--- src/rtl/uart_pkg.sv ---
// Shared UART definitions: register map, STATUS bit positions
// and the TX sequencer state type.
package uart_pkg;

    localparam logic [1:0] CONTROL_ADDR = 2'd0;
    localparam logic [1:0] DATA_TX_ADDR = 2'd1;
    localparam logic [1:0] STATUS_ADDR  = 2'd2;
    localparam logic [1:0] DATA_RX_ADDR = 2'd3;

    localparam int ST_DONE_BIT = 0;
    localparam int ST_BUSY_BIT = 1;

    typedef enum logic [2:0] {
        IDLE,
        WR_DATA,
        WR_START,
        WR_CLEAR,
        RD_BUSY,
        CHK_BUSY,
        RD_DONE,
        CHK_DONE
    } seq_state_e;

endpackage

--- src/rtl/sync_fifo.sv ---
// Single-clock FIFO with occupancy output; DEPTH is a power of two.
// A push while full or a pop while empty is ignored.
module sync_fifo #(
    parameter int WIDTH = 8,
    parameter int DEPTH = 4,
    localparam int AW = $clog2(DEPTH)
) (
    input  logic             clk,
    input  logic             arst_n,
    input  logic             push_i,
    input  logic [WIDTH-1:0] wdata_i,
    input  logic             pop_i,
    output logic [WIDTH-1:0] rdata_o,
    output logic             full_o,
    output logic             empty_o,
    output logic [AW:0]      level_o
);

    logic [WIDTH-1:0] mem_q [DEPTH];
    logic [AW-1:0]    wptr_q;
    logic [AW-1:0]    rptr_q;
    logic [AW:0]      level_q;
    logic             do_push;
    logic             do_pop;

    assign full_o  = (level_q == (AW+1)'(DEPTH));
    assign empty_o = (level_q == '0);
    assign do_push = push_i && !full_o;
    assign do_pop  = pop_i && !empty_o;
    assign rdata_o = mem_q[rptr_q];
    assign level_o = level_q;

    always_ff @(posedge clk) begin
        if (do_push) begin
            mem_q[wptr_q] <= wdata_i;
        end
    end

    always_ff @(posedge clk or negedge arst_n) begin
        if (!arst_n) begin
            wptr_q  <= '0;
            rptr_q  <= '0;
            level_q <= '0;
        end else begin
            if (do_push) begin
                wptr_q <= wptr_q + 1'b1;
            end
            if (do_pop) begin
                rptr_q <= rptr_q + 1'b1;
            end
            unique case ({do_push, do_pop})
                2'b10:   level_q <= level_q + 1'b1;
                2'b01:   level_q <= level_q - 1'b1;
                default: level_q <= level_q;
            endcase
        end
    end

endmodule

--- src/rtl/uart_tx_sequencer.sv ---
// Streams buffered bytes to the UART through its register file.
// Optional poll timeout: define UART_SEQ_TIMEOUT_EN.
module uart_tx_sequencer
    import uart_pkg::*;
#(
    parameter int WIDTH = 8,
    parameter int DEPTH = 4,
    parameter logic [WIDTH-1:0] CTRL_START = 8'h01,
`ifdef UART_SEQ_TIMEOUT_EN
    parameter logic [15:0] TIMEOUT_CYCLES = 16'd50000,
`endif
    localparam int LW = $clog2(DEPTH) + 1
) (
    input  logic             clk,
    input  logic             arst_n,
    input  logic             enable,
    input  logic             s_valid,
    input  logic [WIDTH-1:0] s_data,
    output logic             s_ready,
    output logic             rf_wr_en,
    output logic [1:0]       rf_wr_addr,
    output logic [WIDTH-1:0] rf_wr_data,
    output logic             rf_rd_en,
    output logic [1:0]       rf_rd_addr,
    input  logic [WIDTH-1:0] rf_rd_data,
`ifdef UART_SEQ_TIMEOUT_EN
    output logic             timeout_err,
`endif
    output logic             seq_busy,
    output logic             byte_sent,
    output logic [LW-1:0]    fifo_level
);

    seq_state_e       state_q;
    logic             byte_sent_q;
    logic             full;
    logic             empty;
    logic             pop;
    logic [WIDTH-1:0] head;
    logic             st_busy;
    logic             st_done;
    logic             unused_rd;

    assign st_busy   = rf_rd_data[ST_BUSY_BIT];
    assign st_done   = rf_rd_data[ST_DONE_BIT];
    assign unused_rd = ^rf_rd_data[WIDTH-1:2];

    assign pop       = (state_q == WR_DATA);
    assign s_ready   = !full;
    assign seq_busy  = (state_q != IDLE) || !empty;
    assign byte_sent = byte_sent_q;

    sync_fifo #(
        .WIDTH (WIDTH),
        .DEPTH (DEPTH)
    ) u_fifo (
        .clk     (clk),
        .arst_n  (arst_n),
        .push_i  (s_valid),
        .wdata_i (s_data),
        .pop_i   (pop),
        .rdata_o (head),
        .full_o  (full),
        .empty_o (empty),
        .level_o (fifo_level)
    );

    always_comb begin
        rf_wr_en   = 1'b0;
        rf_wr_addr = CONTROL_ADDR;
        rf_wr_data = '0;
        rf_rd_en   = 1'b0;
        rf_rd_addr = STATUS_ADDR;
        unique case (state_q)
            WR_DATA: begin
                rf_wr_en   = 1'b1;
                rf_wr_addr = DATA_TX_ADDR;
                rf_wr_data = head;
            end
            WR_START: begin
                rf_wr_en   = 1'b1;
                rf_wr_data = CTRL_START;
            end
            WR_CLEAR: rf_wr_en = 1'b1;
            RD_BUSY:  rf_rd_en = 1'b1;
            RD_DONE:  rf_rd_en = 1'b1;
            default: ;
        endcase
    end

`ifdef UART_SEQ_TIMEOUT_EN
    logic [15:0] cnt_q;
    logic        tmo_q;
    logic        polling;

    assign polling = (state_q == RD_BUSY) || (state_q == CHK_BUSY)
                  || (state_q == RD_DONE) || (state_q == CHK_DONE);
    assign timeout_err = tmo_q;
`endif

    always_ff @(posedge clk or negedge arst_n) begin
        if (!arst_n) begin
            state_q     <= IDLE;
            byte_sent_q <= 1'b0;
`ifdef UART_SEQ_TIMEOUT_EN
            cnt_q       <= '0;
            tmo_q       <= 1'b0;
`endif
        end else begin
            byte_sent_q <= 1'b0;
            unique case (state_q)
                IDLE:     if (enable && !empty) state_q <= WR_DATA;
                WR_DATA:  state_q <= WR_START;
                WR_START: state_q <= WR_CLEAR;
                WR_CLEAR: state_q <= RD_BUSY;
                RD_BUSY:  state_q <= CHK_BUSY;
                // Busy must be seen first so a stale done is never taken
                CHK_BUSY: state_q <= st_busy ? RD_DONE : RD_BUSY;
                RD_DONE:  state_q <= CHK_DONE;
                CHK_DONE: begin
                    if (st_done && !st_busy) begin
                        state_q     <= IDLE;
                        byte_sent_q <= 1'b1;
                    end else begin
                        state_q <= RD_DONE;
                    end
                end
                default:  state_q <= IDLE;
            endcase
`ifdef UART_SEQ_TIMEOUT_EN
            if (state_q == WR_CLEAR) begin
                cnt_q <= '0;
            end else if (polling) begin
                cnt_q <= cnt_q + 16'd1;
                if (cnt_q == TIMEOUT_CYCLES - 16'd1) begin
                    state_q     <= IDLE;
                    byte_sent_q <= 1'b0;
                    tmo_q       <= 1'b1;
                end
            end
`endif
        end
    end

endmodule

--- config.mk ---
export PLATFORM = ihp-sg13g2
export DESIGN_NAME = uart_tx_sequencer
export DESIGN_NICKNAME = d
export VERILOG_FILES = /design/src/rtl/uart_pkg.sv /design/src/rtl/sync_fifo.sv /design/src/rtl/uart_tx_sequencer.sv
export SDC_FILE = /design/constraint.sdc
export NUM_CORES = 1
export LEC_CHECK = 0
export BUFFER_PORTS_ARGS = -buffer_cell sg13g2_buf_1
export CAP_MARGIN = 25
export CORE_ASPECT_RATIO = 0.9
export CORE_UTILIZATION = 55
export CTS_CLUSTER_SIZE = 5
export DETAILED_ROUTE_END_ITERATION = 16
export GPL_ROUTABILITY_DRIVEN = 0
export HOLD_SLACK_MARGIN = 0.03
export PLACE_DENSITY = 0.79
export SLEW_MARGIN = 30
export SYNTH_ARGS = -nofsm -noshare
export SYNTH_HDL_FRONTEND = slang
export SYNTH_SLANG_ARGS = --single-unit
--- constraint.sdc ---
create_clock -name clk -period 1.1 [get_ports clk]
set_input_delay 0.055 -clock clk [delete_from_list [all_inputs] [get_ports clk]]
set_output_delay 0.055 -clock clk [all_outputs]
set_load 0.01 [all_outputs]
==> qor.yml, run 1 <==
critical_path:
  cp_max_fo: 6
  cp_slowest_cell: "dfrbpq_1"
  timing.rr.end: "u_fifo.mem_q[3][6]"
  slowest_delay_ns: 0.19
  crit_path_start_kind: "register"
  crit_chain: "buf_1 > nor2_1 > nand2_2 > or4_1 > buf_1"
  worst_setup_path_end_kind: "output port"
  crit_type: "reg2out"
  worstPathArrival_ns: 0.98
  cp.required_ns: 1.04
  regToRegStartpoint: "u_fifo.level_o[2]"
  crit_path_frequent_cell: "buf_1"
  rrSetupSlack_ns: 0.11
  r2r_cells: 5
power_and_ir_drop:
  seq_power_share_pct: 59.1
  swShare_pct: 23.2
  combPwrFrac_pct: 29.6
  p_per_area_nw_per_um2: 1300
  finalPower_mw: 5.92
  p_clk_share_pct: 11.4
  power.internal_mw: 4.55
  p_sw_mw: 1.38
  power.leakage_nw: 155
  ir_worst_vdd_mv: 5.53
routing:
  route.final.wire_length_mm: 6.45
  drtIter0Drc: 70
  routedLengthmetal2_mm: 3.56
  highest_layer: "Metal4"
  metal4WireLength_um: 254
  avgViaCountPerCell: 5.75
  drc: 0
  num_vias: 1443
  metal3_length_mm: 2.64
  post_drt_wl_per_cell_um: 25.7
  dr.pass1.iters: 4
  antenna_left: 0
layout:
  drive_gt1_share_pct: 13.5
  syn_to_final_growth_pct: 19.2
  fillCellCount: 302
  final_cell_count_no_fill: 251
  fin_nets: 268
  antenna_cells: 0
  stdcell_area_um2: 4560
synthesis:
  ys_seq_elements: 43
  syn_area_um2: 3820
  netlist_top_cells_count: "dfrbpq_1, mux2_1, and2_1"
  post_synth_num_cell_types: 33
  synthFlopType: "dfrbpq_1"
  synth_top_area_share_pct: 55.1
  syn_inst: 164
  netlist_top_cells_area: "dfrbpq_1, mux2_1, mux4_1, and2_1, a21oi_1"
  synth_top_area_cell: "dfrbpq_1"
  ys_seq_area_share_pct: 55.1
  ys_warn_count: 1
  yosysMostFrequentCell: "dfrbpq_1"
  syn_avg_cell_area_um2: 23.3
floorplan:
  initial_core_util_pct: 57.9
  tap-cell-count: 0
  die_area_um2: 14000
  die_height_um: 114
  rows: 20
  io_pins: 40
  dieWidth_um: 123
  core_um2: 6600
global_route:
  grt_pass1_vias: 1551
  track_usage_pct: 6.65
  overflow: 0
  grt_pass1_wl_mm: 10.1
  grt_max_degree: 9
  antenna_found_initial: 0
sta:
  setup_viol: 0
  drv_fanout: 0
  hold_violations: 0
  rsz0062_at_grt: "no"
  post-route-min-period_ns: 1.03
  whs_ns: 0.0549
  fin_crit_sh_pct: 93.6
  setup_tns_ns: 0
  finClkSkew_ns: 0.00380
  drv_slew: 0
  fmax_ghz: 0.971
  worstMarginPinSlew_ns: 0.184
  maxSlewHeadroom_pct: 92.7
clocking:
  cts_tree: "built"
  cts.path.max_buffers: 2
  worst_setup_hold_path_clk_slew_ns: 0.05
  clk_latency_ns: 0.23
  cts_sinks: 43
  cts-root-buf: "buf_4"
  cts_made_buffers: 9
  htreeDepth: 3
min_path:
  min_to: "u_fifo.mem_q[2][6]"
  min_from: "s_data[6]"
  hold_path.class: "in2reg"
  holdPathStages: 2
placed_design:
  placed_cell_area_um2: 4270
  port_buffers: 30
  dp.cells: 232
  dpl.hpwl_mm: 4.93
run:
  drv_cap: 0
status:
  status: "finished, final reports clean"
## power groups by stage
stage,Sequential [mW],Combinational (mW),Clock [mW]
after CTS,3.50,1.72,0.685
final,3.50,1.75,0.674
after global placement,3.46,1.61,0
after floorplan,3.41,1.40,0
after detailed placement,3.52,1.68,0
after global routing,3.57,1.89,0.749
## per-stage QoR
step | util [%] | setup WS (ns)
after floorplan | - | 0.0822
after global placement | 64.7 | 0.181
after detailed placement | 64.7 | 0.126
after CTS | 68.2 | 0.0155
after global routing | 69.0 | 0.000515
final | 69.0 | 0.0699
## layout make-up
cell class | instances | area [um^2] | share of cell area, %
Clock buffer | 9 | 131 | 2.87
Multi-Input combinational cell | 103 | 1530 | 33.6
Clock inverter | 5 | 27.2 | 0.597
Timing Repair Buffer | 51 | 472 | 10.4
Inverter | 5 | 32.7 | 0.717
Tie cell | 35 | 254 | 5.58
Sequential cell | 43 | 2110 | 46.3
## worst max-delay path, delay by kind of cell, from the launching register on
| family | cells | cell delay, ns |
|---|---|---|
| simple gates | 3 | 0.35 |
| flops | 1 | 0.19 |
| buf+inv | 2 | 0.21 |
## what timing repair did
action | in CTS | in global routing
hold buffers | 3 | 0
gates cloned | 0 | 0
setup buffers | 2 | 0
endpoints found under the setup margin | 10 | 9
hold endpoints to repair | 2 | 0
resized for setup | 5 | 10
pin swaps | 1 | 1
## metal layers
layer   vias up  track usage (%)
Metal1      755                -
Metal2      650             18.6
Metal3       38             9.51
Metal4        0                0
Metal5        -                0
## worst max path at each step
stage / from / end / slack (ns) / cells past startpoint
2_1_floorplan: u_fifo.level_o[0] / u_fifo.mem_q[1][0] / 0.08 / 4
4_1_cts: u_fifo.level_o[1] / seq_busy / 0.02 / 5
3_5_place_dp: state_q[2] / rf_wr_data[0] / 0.13 / 7
6_report: u_fifo.level_o[0] / seq_busy / 0.07 / 5
5_1_grt: state_q[2] / rf_wr_data[7] / 0.0005 / 6
3_3_place_gp: u_fifo.level_o[2] / u_fifo.mem_q[0][6] / 0.18 / 5
## kinds of logic (layout without fill, tap and decap cells)
family	after synthesis	in the layout	share of synthesized area (%)
AND/OR/NAND/NOR	44	44	11.0
flip-flops	43	43	55.1
multiplexers	41	41	23.7
buffers and inverters	16	70	4.70
AO/OA/AOI/OAI	14	14	3.65
XOR/XNOR	4	4	1.52
other	2	35	0.380
## state kept, by name (all words and copies together) (netlist names)
signal	cells
u_fifo.mem_q	32
state_q	3
u_fifo.level_o	3
u_fifo.rptr_q	2
u_fifo.wptr_q	2
byte_sent	1
## layout by cell type, fill, tap and decap left out
cell            n
a21oi_1         7
a221oi_1        2
a22oi_1         1
and2_1          9
buf_1          38
buf_2           3
buf_4          14
buf_8           2
dfrbpq_1       41
dfrbpq_2        2
dlygate4sd3_1   3
inv_1           9
inv_4           1
mux2_1         32
mux2_2          1
mux4_1          8
nand2_1         4
nand2_2         4
nand2b_1        5
nand2b_2        1
nand3_1         3
nand4_1         1
nor2_1          5
nor2_2          4
nor2b_1         1
nor3_1          2
nor3_2          2
nor4_1          1
o21ai_1         4
or2_1           1
or4_1           1
tiehi          33
tielo           2
xnor2_1         4
Power figures use the tool's default switching activity.
==> run 2, diff against run 1 <==
Settings changed: CORE_UTILIZATION 55 to 50, PLACE_DENSITY 0.79 to 0.73.
==> run 2 against run 1 <==
  * Clock power decreased by 2%
  * Sequential power barely moved
  * Non-clock buffer count increased by 3
  * Register-to-register slack is essentially flat
  * Wire length decreased by 5.7%
  * Global-route usage decreased by 0.71 points
  * Critical endpoint is now rf_wr_data[1]
  * Final cell count increased by 1.2%
  * Clock skew up 0.00083 ns
  * Combinational power about the same
  * Die area up 7.0%
  * Maximum frequency grew 1.3%
==> qor.yml, run 2 (same netlist as run 1, synthesis figures left out) <==
global_route:
  grt_pass1_wl_mm: 9.55  # -5.6%
  grt_max_degree: 9  # unchanged
  track_usage_pct: 5.94  # -0.71 points
  overflow: 0  # unchanged
  grt_pass1_vias: 1487  # -4.1%
  antenna_found_initial: 0  # unchanged
layout:
  seqCellArea_um2: 2110  # +0.17%
  largest_register: "u_fifo.mem_q"
  multiInputGateArea_um2: 1530  # unchanged
  final_cell_count_no_fill: 254  # +1.2%
  fin_nets: 271  # +1.1%
  fillCellCount: 379  # +25%
  largest_reg_flops: 32  # unchanged
  final_common_cell: "buf_1"
  drive_gt1_share_pct: 12.6  # -0.95 points
  final_util_pct: 62.7  # -6.3 points
  final_cell_mix: "buf_1, dfrbpq_1, tiehi"
  antenna_cells: 0  # unchanged
  syn_to_final_growth_pct: 19.3
clocking:
  cts-root-buf: "buf_4"
  worst_setup_hold_path_clk_slew_ns: 0.05  # about the same
  cts_sinks: 43  # unchanged
  cts_tree: "built"
  cts_made_buffers: 9  # unchanged
  cts.path.max_buffers: 2  # unchanged
  clk_latency_ns: 0.23  # about the same
  htreeDepth: 3  # unchanged
sta:
  finClkSkew_ns: 0.00464  # +0.000835 ns
  drv_fanout: 0  # unchanged
  maxSlewHeadroom_pct: 88.5  # -4.1 points
  drv_slew: 0  # unchanged
  fmax_ghz: 0.983  # +1.3%
  fin_crit_sh_pct: 92.5  # -1.2 points
  hold_violations: 0  # unchanged
  post-route-min-period_ns: 1.02  # -0.0131 ns
  whs_ns: 0.0595  # +0.00459 ns
  setup_tns_ns: 0  # unchanged
  setup_viol: 0  # unchanged
  worstMarginPinSlew_ns: 0.287  # +0.104 ns
status:
  status: "finished, final reports clean"
floorplan:
  die_area_um2: 15000  # +7.0%
  rows: 21  # +5.0%
  tap-cell-count: 0  # unchanged
  dieWidth_um: 127  # +3.5%
  core_um2: 7280  # +10%
  initial_core_util_pct: 52.5  # -5.4 points
  die_height_um: 118  # +3.4%
  io_pins: 40  # unchanged
power_and_ir_drop:
  power.leakage_nw: 193  # +24%
  ir_worst_vdd_mv: 5.96  # +7.7%
  p_per_area_nw_per_um2: 1290  # -0.60%
routing:
  drtIter0Drc: 64  # -8.6%
  post_drt_wl_per_cell_um: 24.0  # -6.8%
  drc: 0  # unchanged
  dr.pass1.iters: 4  # unchanged
  route.final.wire_length_mm: 6.08  # -5.7%
  num_vias: 1376  # -4.6%
  avgViaCountPerCell: 5.42  # -5.8%
  antenna_left: 0  # unchanged
critical_path:
  cp_max_fo: 6  # unchanged
  slowest_delay_ns: 0.24  # +0.05 ns
  crit_type: "reg2out"
  crit_chain: "buf_8 > mux4_1 > and2_1 > buf_1"
  worst_setup_path_end_kind: "output port"
  cp_slowest_cell: "dfrbpq_2"
  worstPathArrival_ns: 0.96  # -0.02 ns
  cp.required_ns: 1.04  # about the same
  crit_path_start_kind: "register"
placed_design:
  port_buffers: 30  # unchanged
  dp.cells: 231  # -0.43%
  dpl.hpwl_mm: 4.30  # -13%
min_path:
  hold_path.class: "in2reg"
run:
  drv_cap: 0  # unchanged
## run 2: changes by cell type in the layout (fill, tap and decap cells not counted), sizes merged
cell	delta
buf	+3
## run 2: repair_timing
item	4_1_cts	5_1_grt
endpoints found under the hold margin	3	0
setup buffers	1	5
setup endpoints to repair	9	14
resized for setup	3	7
hold buffers	3	0
pin swaps	1	3
## run 2: cell type report
class,count,share of cell area (%)
Sequential cell,43,46.3
Inverter,5,0.716
Clock buffer,9,2.86
Timing Repair Buffer,54,10.4
Tie cell,35,5.57
Multi-Input combinational cell,103,33.5
Clock inverter,5,0.597
## run 2: final timing paths
check                      depth (start not counted)              start  slack (ns)                 end
setup / recovery                                   4   u_fifo.rptr_q[0]        0.08       rf_wr_data[1]
hold / removal                                     2          s_data[2]        0.06  u_fifo.mem_q[3][2]
setup reg to reg                                   4  u_fifo.level_o[0]        0.10  u_fifo.mem_q[3][3]
hold reg to reg                                    1  u_fifo.level_o[1]        0.31   u_fifo.level_o[1]
max in group asynchronous                          2             arst_n        0.72           byte_sent
min in group asynchronous                          1             arst_n        0.16    u_fifo.rptr_q[0]
## run 2: per-stage QoR
step / area, um^2 / total power [mW] / worst slack, ns
6_report: 4560 / 5.90 / 0.0830
2_1_floorplan: 4060 / 4.80 / 0.0822
3_3_place_gp: 4260 / 5.11 / 0.118
3_5_place_dp: 4260 / 5.17 / 0.100
4_1_cts: 4480 / 5.85 / 0.00239
5_1_grt: 4560 / 6.22 / -0.0229
## run 2: worst max-delay path: cells and delay by family, from the launching register on
family / cells / cell delay, ns
mux: 1 / 0.22
simple gates: 1 / 0.08
flops: 1 / 0.24
buf+inv: 2 / 0.20
## run 2: layer usage
layer	vias to the layer above	wire length, um	track usage (%)
Metal1	761	-	-
Metal2	573	3350	15.2
Metal3	42	2510	9.20
Metal4	0	219	0
Metal5	-	0	0
## run 2: power breakdown
part / total [mW] / switching (mW) / internal (mW)
Combinational: 1.74 / 0.668 / 1.08
Clock: 0.659 / 0.345 / 0.314
Sequential: 3.49 / 0.323 / 3.17
Total: 5.90 / 1.34 / 4.56
==> run 3, diff against run 2 <==
Settings changed: SETUP_SLACK_MARGIN set to 0.3.
==> run 3 against run 2 <==
  * Wire length grew 6.3%
  * Hold slack got worse by 0.0087 ns
  * Utilization up 6.1 points
  * Maximum frequency decreased by 1.7%
  * Sequential share of layout area shrank 4.0 points
==> qor.yml, run 3 (same netlist as run 1, synthesis figures left out) <==
critical_path:
  cp_max_fo: 7  # +1
  critical-path-top-delay-family: "multiplexers"
  worstPathArrival_ns: 0.98  # +0.02 ns
  cp.buffers_inverters: 2  # unchanged
  cp.required_ns: 1.04  # about the same
  crit_type: "reg2out"
  worst_setup_path_end_kind: "output port"
  crit_path_start_kind: "register"
  slowest_delay_ns: 0.24  # about the same
  cp_slowest_cell: "mux4_1"
  crit_chain: "buf_8 > mux4_1 > nand2_2 > o21ai_1 > buf_2"
layout:
  final_cell_mix: "dfrbpq_1, buf_1, tiehi"
  drive_gt1_share_pct: 28.0  # +15 points
  fin_nets: 290  # +7.0%
  final_common_cell: "dfrbpq_1"
  syn_to_final_growth_pct: 30.9
  final_cell_count_no_fill: 275  # +8.3%
  largest_register: "u_fifo.mem_q"
  final_util_pct: 68.8  # +6.1 points
  largest_reg_flops: 32  # unchanged
  antenna_cells: 0  # unchanged
routing:
  avgViaCountPerCell: 5.29  # -2.3%
  dr.pass1.iters: 4  # unchanged
  post_drt_wl_per_cell_um: 23.5  # -1.8%
  drc: 0  # unchanged
  num_vias: 1456  # +5.8%
  metal3_length_mm: 2.67  # +6.1%
  drtIter0Drc: 92  # +44%
  antenna_left: 0  # unchanged
  metal4WireLength_um: 205  # -6.4%
  routedLengthmetal2_mm: 3.59  # +7.3%
  route.final.wire_length_mm: 6.47  # +6.3%
power_and_ir_drop:
  power.leakage_nw: 182  # -5.7%
  p_clk_share_pct: 10.8  # -0.4 points
  power.internal_mw: 4.90  # +7.4%
  combPwrFrac_pct: 34.6  # +5.0 points
  p_sw_mw: 1.45  # +8.5%
  seq_power_share_pct: 54.6  # -4.7 points
  p_per_area_nw_per_um2: 1270  # -1.9%
  swShare_pct: 22.8  # +0.17 points
  ir_worst_vdd_mv: 5.80  # -2.6%
clocking:
  clk_latency_ns: 0.23  # about the same
  cts_sinks: 43  # unchanged
  worst_setup_hold_path_clk_slew_ns: 0.05  # about the same
  htreeDepth: 3  # unchanged
  cts-root-buf: "buf_4"
  cts.path.max_buffers: 2  # unchanged
  cts_made_buffers: 9  # unchanged
  cts_tree: "built"
status:
  status: "finished, final reports clean"
global_route:
  overflow: 0  # unchanged
  grt_pass1_wl_mm: 9.98  # +4.5%
  antenna_found_initial: 0  # unchanged
  grt_pass1_vias: 1538  # +3.4%
  track_usage_pct: 6.19  # +0.25 points
  grt_max_degree: 9  # unchanged
sta:
  fmax_ghz: 0.966  # -1.7%
  fin_crit_sh_pct: 94.1  # +1.6 points
  hold_violations: 0  # unchanged
  post-route-min-period_ns: 1.04  # +0.0181 ns
  drv_fanout: 0  # unchanged
  drv_slew: 0  # unchanged
  finClkSkew_ns: 0.00701  # +0.00238 ns
  maxSlewHeadroom_pct: 90.2  # +1.6 points
  worstMarginPinSlew_ns: 0.246  # -0.0409 ns
  whs_ns: 0.0508  # -0.00869 ns
  rsz0062_at_grt: "yes"
  setup_viol: 0  # unchanged
floorplan:
  core_um2: 7280  # unchanged
  die_area_um2: 15000  # unchanged
  dieWidth_um: 127  # unchanged
  initial_core_util_pct: 52.5  # unchanged
  rows: 21  # unchanged
  io_pins: 40  # unchanged
  die_height_um: 118  # unchanged
  tap-cell-count: 0  # unchanged
run:
  drv_cap: 0  # unchanged
placed_design:
  dp.cells: 232  # +0.43%
  dpl.hpwl_mm: 4.30  # about the same
  port_buffers: 30  # unchanged
min_path:
  hold_path.class: "in2reg"
==> run 3: changes by cell type in the layout (fill, tap and decap cells not counted), sizes merged <==
cell  previous run  this run
buf             60        81
==> run 3: layout make-up <==
cell class	count	area, um^2
fill	326	2270
sequential	43	2120
clock inverter	5	27.2
timing repair buffer	73	860
tie	35	254
clock buffer	11	145
inverter	5	36.3
multi-input combinational	103	1560
==> run 3: routing by layer <==
layer	track usage, %	share of wire [%]	vias up
Metal5	0	0	-
Metal2	15.7	56	621
Metal4	0	3.2	0
Metal1	-	-	801
Metal3	9.73	41	34
==> run 3: through the flow <==
| stage | power, mW | cell area (um^2) | worst slack, ns | setup TNS, ns |
|---|---|---|---|---|
| after floorplan | 4.84 | 4090 | 0.149 | 0 |
| after global placement | 5.11 | 4260 | 0.108 | 0 |
| after detailed placement | 5.17 | 4260 | 0.102 | 0 |
| after CTS | 6.26 | 4900 | 0.0763 | 0 |
| after global routing | 6.67 | 5000 | -0.00198 | -0.00198 |
| final | 6.35 | 5000 | 0.0649 | 0 |
==> run 3: what timing repair did <==
action | 4_1_cts | 5_1_grt
pin swaps | 13 | 8
setup endpoints to repair | 52 | 55
resized for setup | 48 | 16
hold endpoints to repair | 2 | 0
hold buffers | 3 | 0
setup buffers | 20 | 4
==> run 3: path summary, 6_finish.rpt <==
path                                        from                  to  slack, ns  cells after the start
worst max-delay path            u_fifo.rptr_q[0]       rf_wr_data[0]       0.06                      5
worst min-delay path                   s_data[7]  u_fifo.mem_q[1][7]       0.05                      2
worst max register to register        state_q[1]   u_fifo.level_o[0]       0.12                      7
worst min register to register  u_fifo.wptr_q[0]    u_fifo.wptr_q[0]       0.30                      1
max in group asynchronous                 arst_n           byte_sent       0.72                      2
min in group asynchronous                 arst_n   u_fifo.level_o[0]       0.06                      1
==> run 3: power by group through the flow <==
stage	combinational, mW	sequential, mW	clock [mW]
after floorplan	1.42	3.42	0
after global placement	1.62	3.49	0
after detailed placement	1.67	3.50	0
after CTS	2.10	3.46	0.706
after global routing	2.37	3.53	0.774
final	2.20	3.46	0.688
==> run 3: worst register-to-register path, stage by stage, from the launching register on <==
cell	delay, ns
dfrbpq_2	0.20
nor2_2	0.08
buf_1	0.08
buf_2	0.08
buf_8	0.07
nand3_1	0.06
a221oi_1	0.14
mux2_2	0.14
